### config.mk
export PLATFORM = asap7
export DESIGN_NAME = start_seq
export DESIGN_NICKNAME = d
export VERILOG_FILES = /design/src/rtl/start_pkg.sv /design/src/rtl/start_tmr.sv /design/src/rtl/start_seq.sv
export SDC_FILE = /design/constraint.sdc
export NUM_CORES = 1
export LEC_CHECK = 0
export BUFFER_PORTS_ARGS = -buffer_cell BUFx2_ASAP7_75t_R
export CORE_ASPECT_RATIO = 1.1
export CORE_MARGIN = 1
export CORE_UTILIZATION = 45
export CORNER = TC
export DETAILED_ROUTE_END_ITERATION = 10
export MAX_ROUTING_LAYER = M5
export PLACE_DENSITY = 0.84
export RECOVER_POWER = 25
export SLEW_MARGIN = 20
export SYNTH_ARGS = -nofsm -noshare
export SYNTH_HDL_FRONTEND = slang
export SYNTH_SLANG_ARGS = --single-unit
### constraint.sdc
# times in ps, capacitances in fF
create_clock -name clk -period 320 [get_ports clk]
set_clock_uncertainty 5 [all_clocks]
set_input_delay 48 -clock clk [delete_from_list [all_inputs] [get_ports clk]]
set_output_delay 48 -clock clk [all_outputs]
set_load 1 [all_outputs]
### src/rtl/start_pkg.sv
// Shared definitions for the boot-loop start sequencer: state encoding,
// control-word bit positions and the saturating failure-count helper.
package start_pkg;

    typedef enum logic [1:0] {
        ST_RUN    = 2'd0,
        ST_BOOT   = 2'd1,
        ST_LOCKED = 2'd2
    } state_e;

    localparam int unsigned CTRL_SET_TABLE = 0;
    localparam int unsigned CTRL_ARM       = 1;
    localparam int unsigned CTRL_DISARM    = 2;
    localparam int unsigned CTRL_CONFIRM   = 3;
    localparam int unsigned CTRL_CLR_LOCK  = 4;

    function automatic logic [3:0] sat_inc(input logic [3:0] v, input logic [3:0] lim);
        return (v >= lim) ? v : v + 4'd1;
    endfunction

endpackage

### src/rtl/start_tmr.sv
// Boot-confirm timeout counter: counts while enabled, parks at LIMIT-1,
// flags terminal count. Clear has priority over enable.
module start_tmr #(
    parameter int unsigned LIMIT = 1000000
) (
    input  logic clk_i,
    input  logic rst_ni,
    input  logic clr_i,
    input  logic en_i,
    output logic tc_o
);

    localparam int unsigned W = (LIMIT > 1) ? $clog2(LIMIT) : 1;
    localparam logic [W-1:0] TC_VAL = W'(LIMIT - 1);

    logic [W-1:0] cnt_q;

    always_ff @(posedge clk_i or negedge rst_ni) begin
        if (!rst_ni) begin
            cnt_q <= '0;
        end else if (clr_i) begin
            cnt_q <= '0;
        end else if (en_i && (cnt_q != TC_VAL)) begin
            cnt_q <= cnt_q + 1'b1;
        end
    end

    assign tc_o = en_i && (cnt_q == TC_VAL);

endmodule

### src/rtl/start_seq.sv
// Start sequencer: tracks soft restarts awaiting a boot confirm, counts failed
// boots, and locks onto a fallback start table after too many in a row.
module start_seq #(
    parameter int unsigned BOOT_TIMEOUT   = 1000000,
    parameter int unsigned MAX_FAILS      = 3,
    parameter logic [7:0]  FALLBACK_TABLE = 8'hFF
) (
    input  logic        clk,
    input  logic        rst,
    input  logic        stb,
    input  logic        we,
    input  logic [15:0] data_in,
    output logic [31:0] data_out,
    output logic        ack,
    input  logic        restart,
    output logic        restart_req,
    output logic [7:0]  table_sel,
    output logic        armed_out,
    output logic        locked
);

    import start_pkg::*;

    localparam logic [3:0] MAX_F = 4'(MAX_FAILS);

    state_e     state_q, state_d;
    logic [7:0] table_q, table_d;
    logic       armed_q, armed_d;
    logic [3:0] fail_cnt_q, fail_cnt_d;
    logic       restart_req_q, restart_req_d;

    logic       wr, wr_table, wr_arm, wr_disarm, wr_confirm, wr_clr;
    logic       in_boot, boot_confirm, boot_timeout, fail_evt, will_lock;
    logic [3:0] fail_inc;
    logic       tmr_tc, tmr_clr;
    logic       unused_ctrl_bits;

    assign wr         = stb & we;
    assign wr_table   = wr & data_in[CTRL_SET_TABLE];
    assign wr_arm     = wr & data_in[CTRL_ARM];
    assign wr_disarm  = wr & data_in[CTRL_DISARM];
    assign wr_confirm = wr & data_in[CTRL_CONFIRM];
    assign wr_clr     = wr & data_in[CTRL_CLR_LOCK];
    assign unused_ctrl_bits = ^data_in[7:5];

    // Priority inside BOOT: restart, then confirm, then timeout.
    assign in_boot      = (state_q == ST_BOOT);
    assign boot_confirm = in_boot & ~restart & wr_confirm;
    assign boot_timeout = in_boot & ~restart & ~wr_confirm & tmr_tc;
    assign fail_evt     = (in_boot & restart) | boot_timeout;
    assign fail_inc     = sat_inc(fail_cnt_q, MAX_F);
    assign will_lock    = fail_evt && (fail_inc >= MAX_F);

    // Any BOOT event restarts the timing window; outside BOOT it sits at zero.
    assign tmr_clr = ~in_boot | restart | wr_confirm | tmr_tc;

    start_tmr #(
        .LIMIT (BOOT_TIMEOUT)
    ) u_tmr (
        .clk_i  (clk),
        .rst_ni (rst),
        .clr_i  (tmr_clr),
        .en_i   (in_boot),
        .tc_o   (tmr_tc)
    );

    always_comb begin
        state_d       = state_q;
        table_d       = table_q;
        armed_d       = armed_q;
        fail_cnt_d    = fail_cnt_q;
        restart_req_d = 1'b0;

        if (wr_table) begin
            table_d = data_in[15:8];
        end
        if (wr_disarm) begin
            armed_d = 1'b0;
        end else if (wr_arm) begin
            armed_d = 1'b1;
        end

        case (state_q)
            ST_RUN: begin
                if (restart) begin
                    state_d = ST_BOOT;
                end
            end
            ST_BOOT: begin
                if (fail_evt) begin
                    fail_cnt_d = fail_inc;
                    if (will_lock) begin
                        state_d = ST_LOCKED;
                    end else begin
                        restart_req_d = boot_timeout;
                    end
                end else if (boot_confirm) begin
                    state_d    = ST_RUN;
                    fail_cnt_d = 4'd0;
                end
            end
            ST_LOCKED: begin
                if (wr_clr) begin
                    state_d    = ST_RUN;
                    fail_cnt_d = 4'd0;
                end
            end
            default: begin
                state_d = ST_RUN;
            end
        endcase
    end

    always_ff @(posedge clk or negedge rst) begin
        if (!rst) begin
            state_q       <= ST_RUN;
            table_q       <= 8'h00;
            armed_q       <= 1'b1;
            fail_cnt_q    <= 4'd0;
            restart_req_q <= 1'b0;
        end else begin
            state_q       <= state_d;
            table_q       <= table_d;
            armed_q       <= armed_d;
            fail_cnt_q    <= fail_cnt_d;
            restart_req_q <= restart_req_d;
        end
    end

    assign locked      = (state_q == ST_LOCKED);
    assign table_sel   = locked ? FALLBACK_TABLE : table_q;
    assign armed_out   = armed_q & ~locked;
    assign restart_req = restart_req_q;
    assign ack         = stb;
    assign data_out    = (stb && !we)
                       ? {16'b0, fail_cnt_q, 2'(state_q), locked, armed_q, table_q}
                       : 32'b0;

endmodule

### asap7_excerpts/config.mk
# From asap7/config.mk (excerpt)
# The design's config.mk overrides what is set with ?=.
export DONT_USE_CELLS          = *x1p*_ASAP7* *xp*_ASAP7*
export DONT_USE_CELLS          += SDF* ICG*
export MIN_ROUTING_LAYER       ?= M2
export MIN_CLK_ROUTING_LAYER   ?= M4
export MAX_ROUTING_LAYER       ?= M7
### asap7_excerpts/tech.lef
# From asap7/lef/asap7_tech_1x_201209.lef (excerpt)
LAYER M2
  TYPE ROUTING ;
  DIRECTION HORIZONTAL ;
  WIDTH 0.018 ;
  PITCH 0.045 0.036 ;
END M2
LAYER M3
  TYPE ROUTING ;
  DIRECTION VERTICAL ;
  PITCH 0.036 ;
  WIDTH 0.018 ;
END M3
LAYER M4
  TYPE ROUTING ;
  DIRECTION HORIZONTAL ;
  PITCH 0.048 ;
  WIDTH 0.024 ;
END M4
LAYER M5
  TYPE ROUTING ;
  DIRECTION VERTICAL ;
  PITCH 0.048 ;
  WIDTH 0.024 ;
END M5
LAYER M6
  TYPE ROUTING ;
  DIRECTION HORIZONTAL ;
  PITCH 0.064 ;
  WIDTH 0.032 ;
END M6
LAYER M7
  TYPE ROUTING ;
  DIRECTION VERTICAL ;
  PITCH 0.064 ;
  WIDTH 0.032 ;
  TYPE ROUTING ;
  DIRECTION VERTICAL ;
END M7
# From asap7/lef/asap7sc7p5t_28_R_1x_220121a.lef (excerpt)
SITE asap7sc7p5t
  CLASS CORE ;
  SIZE 0.054 BY 0.270 ;
END asap7sc7p5t
### asap7_excerpts/setRC.tcl
# From asap7/setRC.tcl (excerpt)
# kohm/um and fF/um, for estimates until the routed wires are extracted.
set_layer_rc -layer M2 -resistance 4.62311E-02 -capacitance 1.84542E-01
set_layer_rc -layer M3 -resistance 3.63251E-02 -capacitance 1.53955E-01
set_layer_rc -layer M4 -resistance 2.03083E-02 -capacitance 1.89434E-01
set_layer_rc -layer M5 -resistance 1.93005E-02 -capacitance 1.71593E-01
set_layer_rc -layer M6 -resistance 1.18619E-02 -capacitance 1.76146E-01
set_layer_rc -layer M7 -resistance 1.25311E-02 -capacitance 1.47030E-01
set_wire_rc -signal -resistance 3.23151E-02 -capacitance 1.73323E-01
set_wire_rc -clock -resistance 5.13971E-02 -capacitance 1.44549E-01
### asap7_excerpts/cells.lib
/* Parts of the Liberty data used for synthesis and timing (excerpt, values as in the source).
   Cells: for some kinds of gate, the type with the most instances after synthesis (run 1). It also
   covers part of the worst setup path after synthesis (run 1). Delay tables are given for some arcs
   of that path. All files have the units and conditions of the first. Other cells, attributes and
   tables are omitted. */
/* asap7/lib/NLDM/asap7sc7p5t_INVBUF_RVT_TT_nldm_220122.lib.gz */
library (asap7sc7p5t_INVBUF_RVT_TT_nldm_211120) {
  delay_model : table_lookup;
  capacitive_load_unit (1,ff);
  leakage_power_unit : "1pW";
  time_unit : "1ps";
  voltage_unit : "1V";
  nom_temperature : 25;
  nom_voltage : 0.7;
  operating_conditions (PVT_0P7V_25C) {
    process : 1;
    temperature : 25;
    voltage : 0.7;
  }
  lu_table_template (delay_template_7x7_x1) {
    variable_1 : input_net_transition;
    variable_2 : total_output_net_capacitance;
  }
  cell (BUFx2_ASAP7_75t_R) {
    area : 0.0729;
    leakage_power () {
      value : 136.426;
    }
    pin (Y) {
      direction : output;
      function : "A";
      max_capacitance : 92.16;
    }
    pin (A) {
      direction : input;
      capacitance : 0.534279;
    }
  }
  cell (BUFx6f_ASAP7_75t_R) {
    area : 0.1458;
    pin (Y) {
      direction : output;
      function : "A";
      max_capacitance : 184.32;
      timing () {
        related_pin : "A";
        timing_sense : positive_unate;
        timing_type : combinational;
        cell_fall (delay_template_7x7_x1) {
          index_1 ("5, 10, 20, 40, 80, 160, 320");
          index_2 ("2.88, 5.76, 11.52, 23.04, 46.08, 92.16, 184.32");
          values ( \
            "15.8558, 18.1043, 21.8641, 28.5753, 41.4033, 66.7055, 117.228", \
            "17.6858, 19.9362, 23.7036, 30.4251, 43.2495, 68.5685, 119.083", \
            "21.2604, 23.4789, 27.2467, 33.9522, 46.7578, 72.028, 122.543", \
            "27.2737, 29.6023, 33.501, 40.2615, 53.0502, 78.4474, 128.971", \
            "35.5785, 38.1133, 42.1747, 49.1103, 61.9839, 87.2891, 137.748", \
            "46.8189, 49.6562, 54.0969, 61.3466, 74.2953, 99.6163, 150.213", \
            "62.2754, 65.5446, 70.569, 78.3292, 91.6669, 116.761, 167" \
          );
        }
      }
    }
    pin (A) {
      direction : input;
      capacitance : 1.20287;
    }
  }
}
/* asap7/lib/NLDM/asap7sc7p5t_SEQ_RVT_TT_nldm_220123.lib */
library (asap7sc7p5t_SEQ_RVT_TT_nldm_220123) {
  lu_table_template (delay_template_7x7) {
    variable_1 : input_net_transition;
    variable_2 : total_output_net_capacitance;
  }
  cell (DFFASRHQNx1_ASAP7_75t_R) {
    area : 0.37908;
    leakage_power () {
      value : 288.555;
    }
    pin (QN) {
      direction : output;
      function : "IQN";
      max_capacitance : 46.08;
      timing () {
        related_pin : "CLK";
        timing_sense : non_unate;
        timing_type : rising_edge;
        cell_fall (delay_template_7x7) {
          index_1 ("5, 10, 20, 40, 80, 160, 320");
          index_2 ("0.72, 1.44, 2.88, 5.76, 11.52, 23.04, 46.08");
          values ( \
            "52.3163, 58.133, 67.2161, 80.6453, 102.26, 141.037, 216.121", \
            "54.0278, 59.8579, 68.9454, 82.3745, 103.994, 142.767, 217.848", \
            "57.3852, 63.2169, 72.3062, 85.7377, 107.359, 146.133, 221.215", \
            "63.0432, 68.8819, 77.9739, 91.4094, 113.046, 151.79, 226.828", \
            "71.2421, 77.1001, 86.1947, 99.6339, 121.274, 160.028, 235.072", \
            "82.509, 88.3227, 97.4044, 110.844, 132.466, 171.227, 246.26", \
            "97.6352, 103.419, 112.47, 125.896, 147.549, 186.348, 261.403" \
          );
        }
      }
    }
    pin (CLK) {
      direction : input;
      capacitance : 0.462899;
    }
    pin (D) {
      direction : input;
      capacitance : 0.561679;
    }
    pin (RESETN) {
      direction : input;
      capacitance : 0.73979;
    }
    pin (SETN) {
      direction : input;
      capacitance : 1.07945;
    }
    ff (IQN,IQNN) {
      clear : "!SETN";
      clocked_on : "CLK";
      next_state : "!D";
      preset : "!RESETN";
    }
  }
}
/* asap7/lib/NLDM/asap7sc7p5t_SIMPLE_RVT_TT_nldm_211120.lib.gz */
library (asap7sc7p5t_SIMPLE_RVT_TT_nldm_211120) {
  cell (NAND2x1_ASAP7_75t_R) {
    area : 0.08748;
    leakage_power () {
      value : 91.2355;
    }
    pin (Y) {
      direction : output;
      function : "(!A) + (!B)";
      max_capacitance : 46.08;
    }
    pin (A) {
      direction : input;
      capacitance : 0.990183;
    }
    pin (B) {
      direction : input;
      capacitance : 0.990331;
    }
  }
  cell (NOR2x1_ASAP7_75t_R) {
    area : 0.08748;
    leakage_power () {
      value : 82.0628;
    }
    pin (Y) {
      direction : output;
      function : "(!A * !B)";
      max_capacitance : 46.08;
    }
    pin (A) {
      direction : input;
      capacitance : 1.00136;
    }
    pin (B) {
      direction : input;
      capacitance : 1.01718;
    }
  }
}
# --- Word level (Yosys, flattened, before mapping) ---
# Cells that the tools add are included.
totals:
  register_bits: 36
  out_inout_bits: 44
classes:
  reduce_logical: 11
  n_mux: 20
  magnitude_cmp: 2
  eq_ne: 8
  n_addsub: 2
  bitwise: 20
op_table:
  columns: ["cell", "n"]
  rows:
  - ["$mux 20", 2]
  - ["$add 20x1->20 const B", 1]
  - ["$eq 20x20->1 const B", 1]
  - ["$ne 20x20->1 const B", 1]
  - ["$mux 16", 1]
  - ["$mux 4", 4]
  - ["$and 1x1->1", 12]
  - ["$mux 2", 5]
  - ["$ge 4x2->1 const B", 2]
  - ["$mux 8", 1]
  - ["$pmux 4 s2", 1]
  - ["$pmux 2 s3", 1]
  - ["$reduce_bool 2->1", 3]
  - ["$mux 1", 5]
  - ["$add 4x1->4 const B", 1]
  - ["$logic_and 1x1->1", 4]
  - ["$not 1->1", 4]
  - ["$or 1x1->1", 4]
  - ["$reduce_and 4->1", 1]
  - ["$ne 3x1->1 const B", 1]
  - ["$ne 3x2->1 const B", 1]
  - ["$reduce_and 3->1", 1]
  - ["$eq 2x1->1 const B", 1]
  - ["$eq 2x2->1 const B", 1]
  - ["other kinds (4)", 4]

# --- Longest topological paths before layout ---
# Gate-level depths: netlist (run 1).
depth:
  ltp_word: 10
  depth_mapped: 7

# --- Modules after synthesis ---
# From an unflattened synthesis (run 1), not the netlist that was laid out.
hier_totals:
  hier_cells: 237
  area_unflattened_um2: 32.440
by_module_without_submodules:
  columns: ["mod", "instances", "area_each_um2", "cells_per_inst"]
  rows:
  - ["start_tmr", 1, 16.257, 104]
  - ["start_seq", 1, 16.184, 133]

# --- Worst setup path before layout (run 1) ---
# OpenSTA, ideal clock, no wires.
synth_timing:
  path_type: "reg-to-reg"
  start: "reg u_tmr.cnt_q[0]"
  end: "reg u_tmr.cnt_q[17]"
  slack_ps: -1.8
  setup_ps: 18.8
  stages_incl_launch_ff: 7
  arrival_ps: 298.0
  cell_sequence: "DFFASRHQNx1 OR5x1 OR4x1 BUFx6f OR3x1 XOR2x2 AND2x2"
synth_between:
  elab_chain_len: 4
  elab_cells_between_ends: 9
synth_rtl:
  columns: ["item", "line_no", "rtl"]
  rows:
  - ["start: declaration", "start_tmr.sv:16", "logic [W-1:0] cnt_q;"]
  - ["start signal: assignment", "start_tmr.sv:24", "cnt_q <= cnt_q + 1'b1;"]
  - ["branches (longest 4 deep; another with $add 20x1->20)", null, null]
# Several ways; the timed one is not identified. The select of a mux whose other input is x is not followed.
# A chain may end at the register's enable or synchronous reset.

# --- Worst setup path in the final report (run 1) ---
layout_timing:
  start: "reg u_tmr.cnt_q[2]"
  end: "reg u_tmr.cnt_q[17]"
# Same word-level chain as after synthesis.

# --- The excerpt's cells in the synthesized netlist (run 1) ---
synth_cells_by_type:
  columns: ["cell_type", "n", "area_um2"]
  rows:
  - ["DFFASRHQNx1", 36, 13.647]
  - ["NAND2x1", 29, 2.537]
  - ["NOR2x1", 24, 2.100]
  - ["BUFx2", 21, 1.531]
  - ["BUFx6f", 1, 0.146]
  - ["other types (26)", 104, 10.279]
  - ["total", 215, 30.239]

# --- Slew, load and delay along the worst setup path after synthesis (run 1) ---
# OpenSTA, ideal clock, no wires.
synth_path_start:
  path_type: "reg-to-reg"
  launch_clk_at_ps: 0.0
synth_path_arcs:
  columns: ["cell_type", "pins", "edge_in_out", "input_slew_ps", "fanout", "output_load_fF", "cell_delay_ps"]
  rows:
  - ["DFFASRHQNx1", "CLK to QN", "rise to fall", 0.0, 5, 3.28, 67.4]
  - ["OR5x1", "B to Y", "fall to fall", 40.7, 5, 3.68, 63.0]
  - ["OR4x1", "D to Y", "fall to fall", 36.8, 3, 2.22, 50.1]
  - ["BUFx6f", "A to Y", "fall to fall", 24.6, 10, 6.63, 25.4]
  - ["OR3x1", "B to Y", "fall to fall", 12.6, 3, 2.46, 37.0]
  - ["XOR2x2", "B to Y", "fall to rise", 23.9, 1, 0.53, 36.5]
  - ["AND2x2", "B to Y", "rise to rise", 9.4, 1, 0.56, 18.6]
synth_capture:
  arrival_ps: 298.0
  t_required_ps: 296.2
  slack_ps: -1.8

==> impl_results.html, run 1 <==
<table>
<tr><th>Metric</th><th>Value</th></tr>
<tr><th colspan="2">Global route</th></tr>
<tr><td>Vias in the first global route</td><td>2,094</td></tr>
<tr><td>Wire length of the first global-routing pass</td><td>923 µm</td></tr>
<tr><td>Largest net degree at the start of global routing</td><td>24</td></tr>
<tr><td>Total global routing track utilization</td><td>8.83%</td></tr>
<tr><td>Total congestion overflow</td><td>0</td></tr>
<tr><th colspan="2">Clocking</th></tr>
<tr><td>Skew-Pair Late Insertion Delay</td><td>52 ps</td></tr>
<tr><td>Clock sinks</td><td>36</td></tr>
<tr><td>CTS buffer count</td><td>5</td></tr>
<tr><td>Root buffer cell</td><td>BUFx2_ASAP7_75t_R</td></tr>
<tr><td>H-tree levels</td><td>2</td></tr>
<tr><td>Clock transition time at the flip-flop clock pins of the worst setup and hold paths</td><td>31 ps</td></tr>
<tr><td>Worst-case clock buffer depth</td><td>2</td></tr>
<tr><td>CTS tree</td><td>built</td></tr>
<tr><th colspan="2">Synth</th></tr>
<tr><td>Post-synthesis cell type count</td><td>31</td></tr>
<tr><td>Area of the mapped netlist</td><td>30.2 µm²</td></tr>
<tr><td>Share of the yosys chip area belonging to registers</td><td>45.1%</td></tr>
<tr><td>Most frequent cell after synthesis</td><td>DFFASRHQNx1_ASAP7_75t_R</td></tr>
<tr><td>Total of flip-flops plus latches after synthesis</td><td>36</td></tr>
<tr><td>Largest area contributor in the netlist</td><td>DFFASRHQNx1_ASAP7_75t_R</td></tr>
<tr><td>FFs w/ async S/R, synth</td><td>100%</td></tr>
<tr><td>Yosys Warn Count</td><td>1</td></tr>
<tr><td>Number of instances in the synthesized netlist</td><td>215</td></tr>
<tr><td>Avg Inst Size Synth</td><td>0.141 µm²</td></tr>
<tr><td>Main flop type after synthesis</td><td>DFFASRHQNx1_ASAP7_75t_R</td></tr>
<tr><td>Synth top area cells</td><td>DFFASRHQNx1_ASAP7_75t_R 45%, NAND2x1_ASAP7_75t_R 8.4%, NOR2x1_ASAP7_75t_R 6.9%</td></tr>
<tr><td>Most used standard cells in the synthesized netlist</td><td>36 x DFFASRHQNx1_ASAP7_75t_R, 29 x NAND2x1_ASAP7_75t_R, 24 x NOR2x1_ASAP7_75t_R, 21 x BUFx2_ASAP7_75t_R, 20 x AND3x1_ASAP7_75t_R</td></tr>
<tr><td>Synth top area share</td><td>45.1%</td></tr>
<tr><th colspan="2">Timing</th></tr>
<tr><td>Count of endpoints failing setup in the final report</td><td>0</td></tr>
<tr><td>Worst-margin pin slew</td><td>141 ps</td></tr>
<tr><td>Post-layout min period</td><td>311 ps</td></tr>
<tr><td>Share of the clock period used by the worst path</td><td>97.2%</td></tr>
<tr><td>Timing-limited maximum frequency</td><td>3.21 GHz</td></tr>
<tr><td>Unrepaired setup endpoints after global routing</td><td>false</td></tr>
<tr><td>Number of max-slew violations in the final report</td><td>0</td></tr>
<tr><td>Worst max-slew margin expressed relative to the limit</td><td>55.9%</td></tr>
<tr><td>Fin. Hold Viols</td><td>0</td></tr>
<tr><td>Worst hold slack</td><td>5.70 ps</td></tr>
<tr><th colspan="2">Die</th></tr>
<tr><td>Die boundary height</td><td>10.6 µm</td></tr>
<tr><td>Row count</td><td>31</td></tr>
<tr><td>Die footprint</td><td>104 µm²</td></tr>
<tr><td>Die width</td><td>9.82 µm</td></tr>
<tr><td>I/O pins</td><td>65</td></tr>
<tr><td>Initial Util</td><td>46.5%</td></tr>
<tr><td>CORE AREA</td><td>65.1 µm²</td></tr>
<tr><th colspan="2">Drt</th></tr>
<tr><td>First-pass DRT Iterations</td><td>4</td></tr>
<tr><td>Length of routed M3 wiring</td><td>289 µm</td></tr>
<tr><td>M4 wire len</td><td>46 µm</td></tr>
<tr><td>Violation count after the first detailed-routing iteration</td><td>25</td></tr>
<tr><td>Routed length per placed instance</td><td>1.52 µm</td></tr>
<tr><td>Total detailed-routing wirelength</td><td>571 µm</td></tr>
<tr><td>Number of nets still failing antenna checks after routing</td><td>0</td></tr>
<tr><td>Number of vias after detailed routing</td><td>2,230</td></tr>
<tr><td>Drc violations</td><td>0</td></tr>
<tr><td>Vias per inst</td><td>5.93</td></tr>
<tr><td>Length of routed wiring on M2</td><td>193 µm</td></tr>
<tr><th colspan="2">Power and ir drop</th></tr>
<tr><td>Worst voltage drop across the vdd grid</td><td>2480 µV</td></tr>
<tr><td>Power Dens Cells</td><td>8860 nW/µm²</td></tr>
<tr><td>Leakage dissipation</td><td>0.0265 µW</td></tr>
<tr><th colspan="2">Placement</th></tr>
<tr><td>HPWL reported at the end of detailed placement</td><td>455 µm</td></tr>
<tr><td>Cell count after placement</td><td>367</td></tr>
<tr><td>Cell area reported after detailed placement</td><td>37.3 µm²</td></tr>
<tr><td>Weighted congestion reported at the end of routability-driven placement</td><td>0.578</td></tr>
<tr><td>Number of buffers inserted by port buffering</td><td>45</td></tr>
<tr><th colspan="2">Critical path</th></tr>
<tr><td>CP Class</td><td>reg -&gt; reg</td></tr>
<tr><td>Top delay family on crit path</td><td>simple AND/OR/NAND/NOR gates</td></tr>
<tr><td>Data arrival time at the worst-slack endpoint</td><td>341 ps</td></tr>
<tr><td>CP endpoint kind</td><td>flip-flop</td></tr>
<tr><td>Buffers &amp; Inverters on Critical Path</td><td>0</td></tr>
<tr><td>Crit-path cells</td><td>OR5x1 -&gt; OR4x2 -&gt; OR3x1 -&gt; XOR2x2 -&gt; AND2x2</td></tr>
<tr><td>Worst path slowest cell</td><td>DFFASRHQNx1_ASAP7_75t_R</td></tr>
<tr><td>Worst Path Required</td><td>350 ps</td></tr>
<tr><td>Maximum fanout along the worst path</td><td>10</td></tr>
<tr><td>Startpoint class of the critical path</td><td>flip-flop</td></tr>
<tr><td>Longest individual stage delay on the worst path</td><td>74 ps</td></tr>
<tr><th colspan="2">Cells and area</th></tr>
<tr><td>Finished layout cell area</td><td>38.1 µm²</td></tr>
<tr><td>Antenna diode instance count</td><td>0</td></tr>
<tr><td>Area overhead of the layout relative to synthesis</td><td>26.1%</td></tr>
<tr><td>Share of the core filled with cells</td><td>58.6%</td></tr>
<tr><td>Non-filler instance count after layout</td><td>376</td></tr>
<tr><td>Layout fillers</td><td>371</td></tr>
<tr><td>Multi-input gate area in the final layout</td><td>14.3 µm²</td></tr>
<tr><td>Fraction of layout cells with a size suffix above 1</td><td>33.1%</td></tr>
<tr><td>Net count of the finished layout</td><td>335</td></tr>
<tr><td>Sequential Area</td><td>13.6 µm²</td></tr>
<tr><th colspan="2">Run</th></tr>
<tr><td>Number of maximum-capacitance violations</td><td>0</td></tr>
<tr><th colspan="2">Worst hold path</th></tr>
<tr><td>Hold/Removal Path Class</td><td>in -&gt; async</td></tr>
<tr><th colspan="2">Run status</th></tr>
<tr><td>Run status</td><td>finished, final reports clean</td></tr>
</table>
layout make-up:
class	count	area share (%)
Multi-Input combinational cell	142	37.4
Sequential cell	36	35.8
Timing Repair Buffer	64	12.9
Tie cell	52	5.97
Tap cell	62	4.74
Clock buffer	7	1.68
Inverter	13	1.49
through the flow:
step,setup TNS (ps),power [µW],setup slack [ps]
2_1_floorplan,-0.767,226,-0.767
3_3_place_gp,0,264,11.4
3_5_place_dp,0,265,8.51
4_1_cts,0,340,4.16
5_1_grt,0,351,4.48
6_report,0,338,8.95
worst reg2reg max path, stage by stage (launching register included):
cell                     delay, ps
DFFASRHQNx1_ASAP7_75t_R         74
OR5x1_ASAP7_75t_R               57
OR4x2_ASAP7_75t_R               59
OR3x1_ASAP7_75t_R               45
XOR2x2_ASAP7_75t_R              37
AND2x2_ASAP7_75t_R              19
sequential cells by signal, summed over array words and instances, names as in the netlist:
name and cells:
u_tmr.cnt_q 20, restart_req 1, state_q 2, table_q 8, armed_q 1, fail_cnt_q 4
kinds of logic (layout without fill, tap and decap cells):
group | after synthesis | count (layout) | share of synthesized area [%]
and+or+nand+nor | 111 | 111 | 33.9
DFF | 36 | 36 | 45.1
buffers and inverters | 35 | 84 | 7.43
AOI/OAI and AO/OA | 25 | 25 | 10.1
xor gates and xnor gates | 6 | 6 | 3.18
other | 2 | 52 | 0.289
final timing paths:
path	startpoint	to	depth (start not counted)	slack (ps)
max reg2reg	u_tmr.cnt_q[2]	u_tmr.cnt_q[17]	5	9
max in group asynchronous	rst	u_tmr.cnt_q[2]	3	208
min in group clk	data_in[13]	table_q[5]	2	8
max	u_tmr.cnt_q[2]	u_tmr.cnt_q[17]	5	9
min reg2reg	fail_cnt_q[0]	fail_cnt_q[0]	1	59
min	rst	table_q[0]	2	6
layer usage:
| metal | global-route usage (%) | vias up | part of all wire, % |
|---|---|---|---|
| M3 | 13.7 | 137 | 51 |
| M4 | 2.12 | 50 | 8.1 |
| M6 | - | 0 | 0 |
| M7 | - | - | 0 |
| M5 | 3.62 | 0 | 7.4 |
| M1 | - | 855 | - |
| M2 | 13.8 | 1188 | 34 |
cells in the final DEF, fill, tap and decap left out, types with 6 or more instances in the layout:
| cell | n |
|---|---|
| OA21x2_ASAP7_75t_R | 8 |
| BUFx2_ASAP7_75t_R | 53 |
| OR3x1_ASAP7_75t_R | 8 |
| TIEHIx1_ASAP7_75t_R | 36 |
| AND2x2_ASAP7_75t_R | 8 |
| OAI21x1_ASAP7_75t_R | 6 |
| TIELOx1_ASAP7_75t_R | 16 |
| INVx1_ASAP7_75t_R | 13 |
| NOR2x1_ASAP7_75t_R | 24 |
| AND3x1_ASAP7_75t_R | 20 |
| BUFx3_ASAP7_75t_R | 17 |
| NAND2x1_ASAP7_75t_R | 29 |
| DFFASRHQNx1_ASAP7_75t_R | 36 |
where the power goes:
part           switching [µW]  total [µW]  internal, µW
registers                12.9         121           109
logic                    78.4         144          65.3
clock network            40.8        72.9          32.0
what timing repair did:
item | in CTS | in global routing
pin swaps | 0 | 0
hold buffers | 1 | 0
resized for setup | 0 | 1
endpoints found under the hold margin | 13 | 0
setup endpoints to repair | 7 | 1
setup buffers | 1 | 0
(Power assumes the default switching activity.)
==> run 2: changes to the inputs <==
- HOLD_SLACK_MARGIN: default -> 8.0
==> run 2 against run 1 <==
Flip-flop and latch count unchanged. Combinational power about the same. Largest cell class unchanged. Die area unchanged. Power up 0.67%.
==> impl_results.html, run 2 (same netlist as run 1, synthesis figures left out) <==
<table>
<tr><th>Metric</th><th>Value</th></tr>
<tr><th colspan="2">Critical path</th></tr>
<tr><td>Startpoint class of the critical path</td><td>flip-flop</td></tr>
<tr><td>Longest individual stage delay on the worst path</td><td>74 ps (about the same)</td></tr>
<tr><td>CP Class</td><td>reg -&gt; reg</td></tr>
<tr><td>Worst path slowest cell</td><td>DFFASRHQNx1_ASAP7_75t_R</td></tr>
<tr><td>CP endpoint kind</td><td>flip-flop</td></tr>
<tr><td>Terminus of the critical flop-to-flop path</td><td>u_tmr.cnt_q[17]</td></tr>
<tr><td>R2r setup slk</td><td>9 ps (about the same)</td></tr>
<tr><td>Data arrival time at the worst-slack endpoint</td><td>341 ps (about the same)</td></tr>
<tr><td>Buffers &amp; Inverters on Critical Path</td><td>0 (unchanged)</td></tr>
<tr><td>Top delay family on crit path</td><td>simple AND/OR/NAND/NOR gates</td></tr>
<tr><td>Maximum fanout along the worst path</td><td>10 (unchanged)</td></tr>
<tr><td>Worst Path Required</td><td>350 ps (about the same)</td></tr>
<tr><td>FF-to-FF path depth</td><td>5 (unchanged)</td></tr>
<tr><td>Critical register-to-register path startpoint</td><td>u_tmr.cnt_q[2]</td></tr>
<tr><td>Crit-path cells</td><td>OR5x1 -&gt; OR4x2 -&gt; OR3x1 -&gt; XOR2x2 -&gt; AND2x2</td></tr>
<tr><th colspan="2">Run</th></tr>
<tr><td>Number of maximum-capacitance violations</td><td>0 (unchanged)</td></tr>
<tr><th colspan="2">Cells and area</th></tr>
<tr><td>Largest registers</td><td>u_tmr.cnt_q: 20 flops, table_q: 8 flops, fail_cnt_q: 4 flops</td></tr>
<tr><td>Most frequent standard cell in the layout excluding fill and tap cells</td><td>BUFx2_ASAP7_75t_R</td></tr>
<tr><td>Register with the highest flop count</td><td>u_tmr.cnt_q</td></tr>
<tr><td>Antenna diode instance count</td><td>0 (unchanged)</td></tr>
<tr><td>Non-filler instance count after layout</td><td>387 (+2.9%)</td></tr>
<tr><td>Commonest cells after routing, fill and taps aside</td><td>64 x BUFx2_ASAP7_75t_R, 36 x DFFASRHQNx1_ASAP7_75t_R, 36 x TIEHIx1_ASAP7_75t_R, 29 x NAND2x1_ASAP7_75t_R, 24 x NOR2x1_ASAP7_75t_R</td></tr>
<tr><td>Max reg flops</td><td>20 (unchanged)</td></tr>
<tr><td>Area overhead of the layout relative to synthesis</td><td>28.7%</td></tr>
<tr><td>Finished layout cell area</td><td>38.9 µm² (+2.1%)</td></tr>
<tr><td>Fraction of layout cells with a size suffix above 1</td><td>35.4% (+2.3 points)</td></tr>
<tr><td>Share of the core filled with cells</td><td>59.8% (+1.2 points)</td></tr>
<tr><td>Net count of the finished layout</td><td>346 (+3.3%)</td></tr>
<tr><th colspan="2">Placement</th></tr>
<tr><td>HPWL reported at the end of detailed placement</td><td>455 µm (unchanged)</td></tr>
<tr><td>Weighted congestion reported at the end of routability-driven placement</td><td>0.578 (unchanged)</td></tr>
<tr><td>Number of buffers inserted by port buffering</td><td>45 (unchanged)</td></tr>
<tr><td>Cell area reported after detailed placement</td><td>37.3 µm² (unchanged)</td></tr>
<tr><td>Cell count after placement</td><td>367 (unchanged)</td></tr>
<tr><th colspan="2">Drt</th></tr>
<tr><td>Length of routed wiring on M2</td><td>196 µm (+1.6%)</td></tr>
<tr><td>Total detailed-routing wirelength</td><td>583 µm (+2.1%)</td></tr>
<tr><td>Violation count after the first detailed-routing iteration</td><td>31 (+24%)</td></tr>
<tr><td>Number of nets still failing antenna checks after routing</td><td>0 (unchanged)</td></tr>
<tr><td>Number of vias after detailed routing</td><td>2,274 (+2.0%)</td></tr>
<tr><td>Drc violations</td><td>0 (unchanged)</td></tr>
<tr><td>M4 wire len</td><td>47 µm (+2.2%)</td></tr>
<tr><td>Vias per inst</td><td>5.88 (-0.93%)</td></tr>
<tr><td>Length of routed M3 wiring</td><td>294 µm (+1.7%)</td></tr>
<tr><td>First-pass DRT Iterations</td><td>4 (unchanged)</td></tr>
<tr><td>Routed length per placed instance</td><td>1.51 µm (-0.80%)</td></tr>
<tr><th colspan="2">Timing</th></tr>
<tr><td>Fin. Hold Viols</td><td>0 (unchanged)</td></tr>
<tr><td>Post-layout min period</td><td>311 ps (+0.143 ps)</td></tr>
<tr><td>Share of the clock period used by the worst path</td><td>97.2% (about the same)</td></tr>
<tr><td>Timing-limited maximum frequency</td><td>3.21 GHz (about the same)</td></tr>
<tr><td>Unrepaired setup endpoints after global routing</td><td>false</td></tr>
<tr><td>Number of max-slew violations in the final report</td><td>0 (unchanged)</td></tr>
<tr><td>Worst max-slew margin expressed relative to the limit</td><td>55.7% (-0.21 points)</td></tr>
<tr><td>Worst-margin pin slew</td><td>142 ps (+0.657 ps)</td></tr>
<tr><td>Count of endpoints failing setup in the final report</td><td>0 (unchanged)</td></tr>
<tr><th colspan="2">Die</th></tr>
<tr><td>Initial Util</td><td>46.5% (unchanged)</td></tr>
<tr><td>CORE AREA</td><td>65.1 µm² (unchanged)</td></tr>
<tr><td>Row count</td><td>31 (unchanged)</td></tr>
<tr><td>Die footprint</td><td>104 µm² (unchanged)</td></tr>
<tr><td>Die boundary height</td><td>10.6 µm (unchanged)</td></tr>
<tr><td>Die width</td><td>9.82 µm (unchanged)</td></tr>
<tr><td>I/O pins</td><td>65 (unchanged)</td></tr>
<tr><th colspan="2">Clocking</th></tr>
<tr><td>Clock sinks</td><td>36 (unchanged)</td></tr>
<tr><td>CTS tree</td><td>built</td></tr>
<tr><td>Clock transition time at the flip-flop clock pins of the worst setup and hold paths</td><td>32 ps (+2 ps)</td></tr>
<tr><td>CTS buffer count</td><td>5 (unchanged)</td></tr>
<tr><td>Worst-case clock buffer depth</td><td>2 (unchanged)</td></tr>
<tr><td>H-tree levels</td><td>2 (unchanged)</td></tr>
<tr><td>Root buffer cell</td><td>BUFx2_ASAP7_75t_R</td></tr>
<tr><td>Skew-Pair Late Insertion Delay</td><td>51 ps (about the same)</td></tr>
<tr><th colspan="2">Global route</th></tr>
<tr><td>Largest net degree at the start of global routing</td><td>24 (unchanged)</td></tr>
<tr><td>Total global routing track utilization</td><td>9.05% (+0.22 points)</td></tr>
<tr><td>Total congestion overflow</td><td>0 (unchanged)</td></tr>
<tr><td>Wire length of the first global-routing pass</td><td>945 µm (+2.4%)</td></tr>
<tr><td>Vias in the first global route</td><td>2,143 (+2.3%)</td></tr>
<tr><th colspan="2">Worst hold path</th></tr>
<tr><td>Hold endpoint</td><td>armed_q</td></tr>
<tr><td>Start point of the worst min-delay path</td><td>data_in[2]</td></tr>
<tr><td>Worst hold stages</td><td>3</td></tr>
<tr><td>Hold/Removal Path Class</td><td>in -&gt; reg</td></tr>
<tr><th colspan="2">Run status</th></tr>
<tr><td>Run status</td><td>finished, final reports clean</td></tr>
<tr><th colspan="2">Power and ir drop</th></tr>
<tr><td>Power Dens Cells</td><td>8740 nW/µm² (-1.4%)</td></tr>
<tr><td>Worst voltage drop across the vdd grid</td><td>2480 µV (-0.12%)</td></tr>
<tr><td>Leakage dissipation</td><td>0.0273 µW (+2.8%)</td></tr>
</table>
run 2: tightest hold or removal path, delay by kind of cell:
family | cells | cell delay (ps)
buffers and inverters | 2 | 22
AOI/OAI and AO/OA | 1 | 23
run 2: timing repair:
action	in CTS	in global routing
endpoints found under the hold margin	19	2
gates resized for setup	0	1
setup endpoints to repair	7	1
setup buffers	1	0
hold buffers	10	2
run 2: report_power, final:
group	leakage (µW)	switching [µW]	internal, µW
combinational	0.0210	79.1	67.0
clock	0.000716	40.6	32.1
sequential	0.00560	12.9	109
run 2: final cells by class:
class | instances | area [µm²]
repair buffers | 75 | 5.72
tie cells | 52 | 2.27
flip-flops and latches | 36 | 13.6
fillers | 363 | 26.2
well taps | 62 | 1.81
inverters | 13 | 0.569
clock buffers | 7 | 0.642
multi-input cells | 142 | 14.3
run 2: stage by stage:
stage	worst slack, ps	hold WS [ps]	TNS (ps)	total power, µW
3_5_place_dp	8.51	52.2	0	265
6_report	8.81	17.9	0	340
5_1_grt	4.16	15.1	0	354
2_1_floorplan	-0.767	16.3	-0.767	226
4_1_cts	4.16	8.51	0	341
3_3_place_gp	11.4	51.7	0	264
run 2: worst max path at each step:
stage,from,end,slack [ps],cells past startpoint
final,u_tmr.cnt_q[2],u_tmr.cnt_q[17],9,5
after global routing,u_tmr.cnt_q[2],u_tmr.cnt_q[17],4,7
after CTS,u_tmr.cnt_q[2],u_tmr.cnt_q[17],4,5
after detailed placement,u_tmr.cnt_q[2],u_tmr.cnt_q[15],9,5
after global placement,u_tmr.cnt_q[2],u_tmr.cnt_q[15],11,5
after floorplan,u_tmr.cnt_q[0],u_tmr.cnt_q[17],-0.8,6
run 2: per-layer routing:
layer / track usage (%) / part of all wire (%)
M2: 14.0 / 34
M3: 14.3 / 50
M4: 2.12 / 8.1
M5: 3.54 / 7.7
M6: - / 0
M7: - / 0
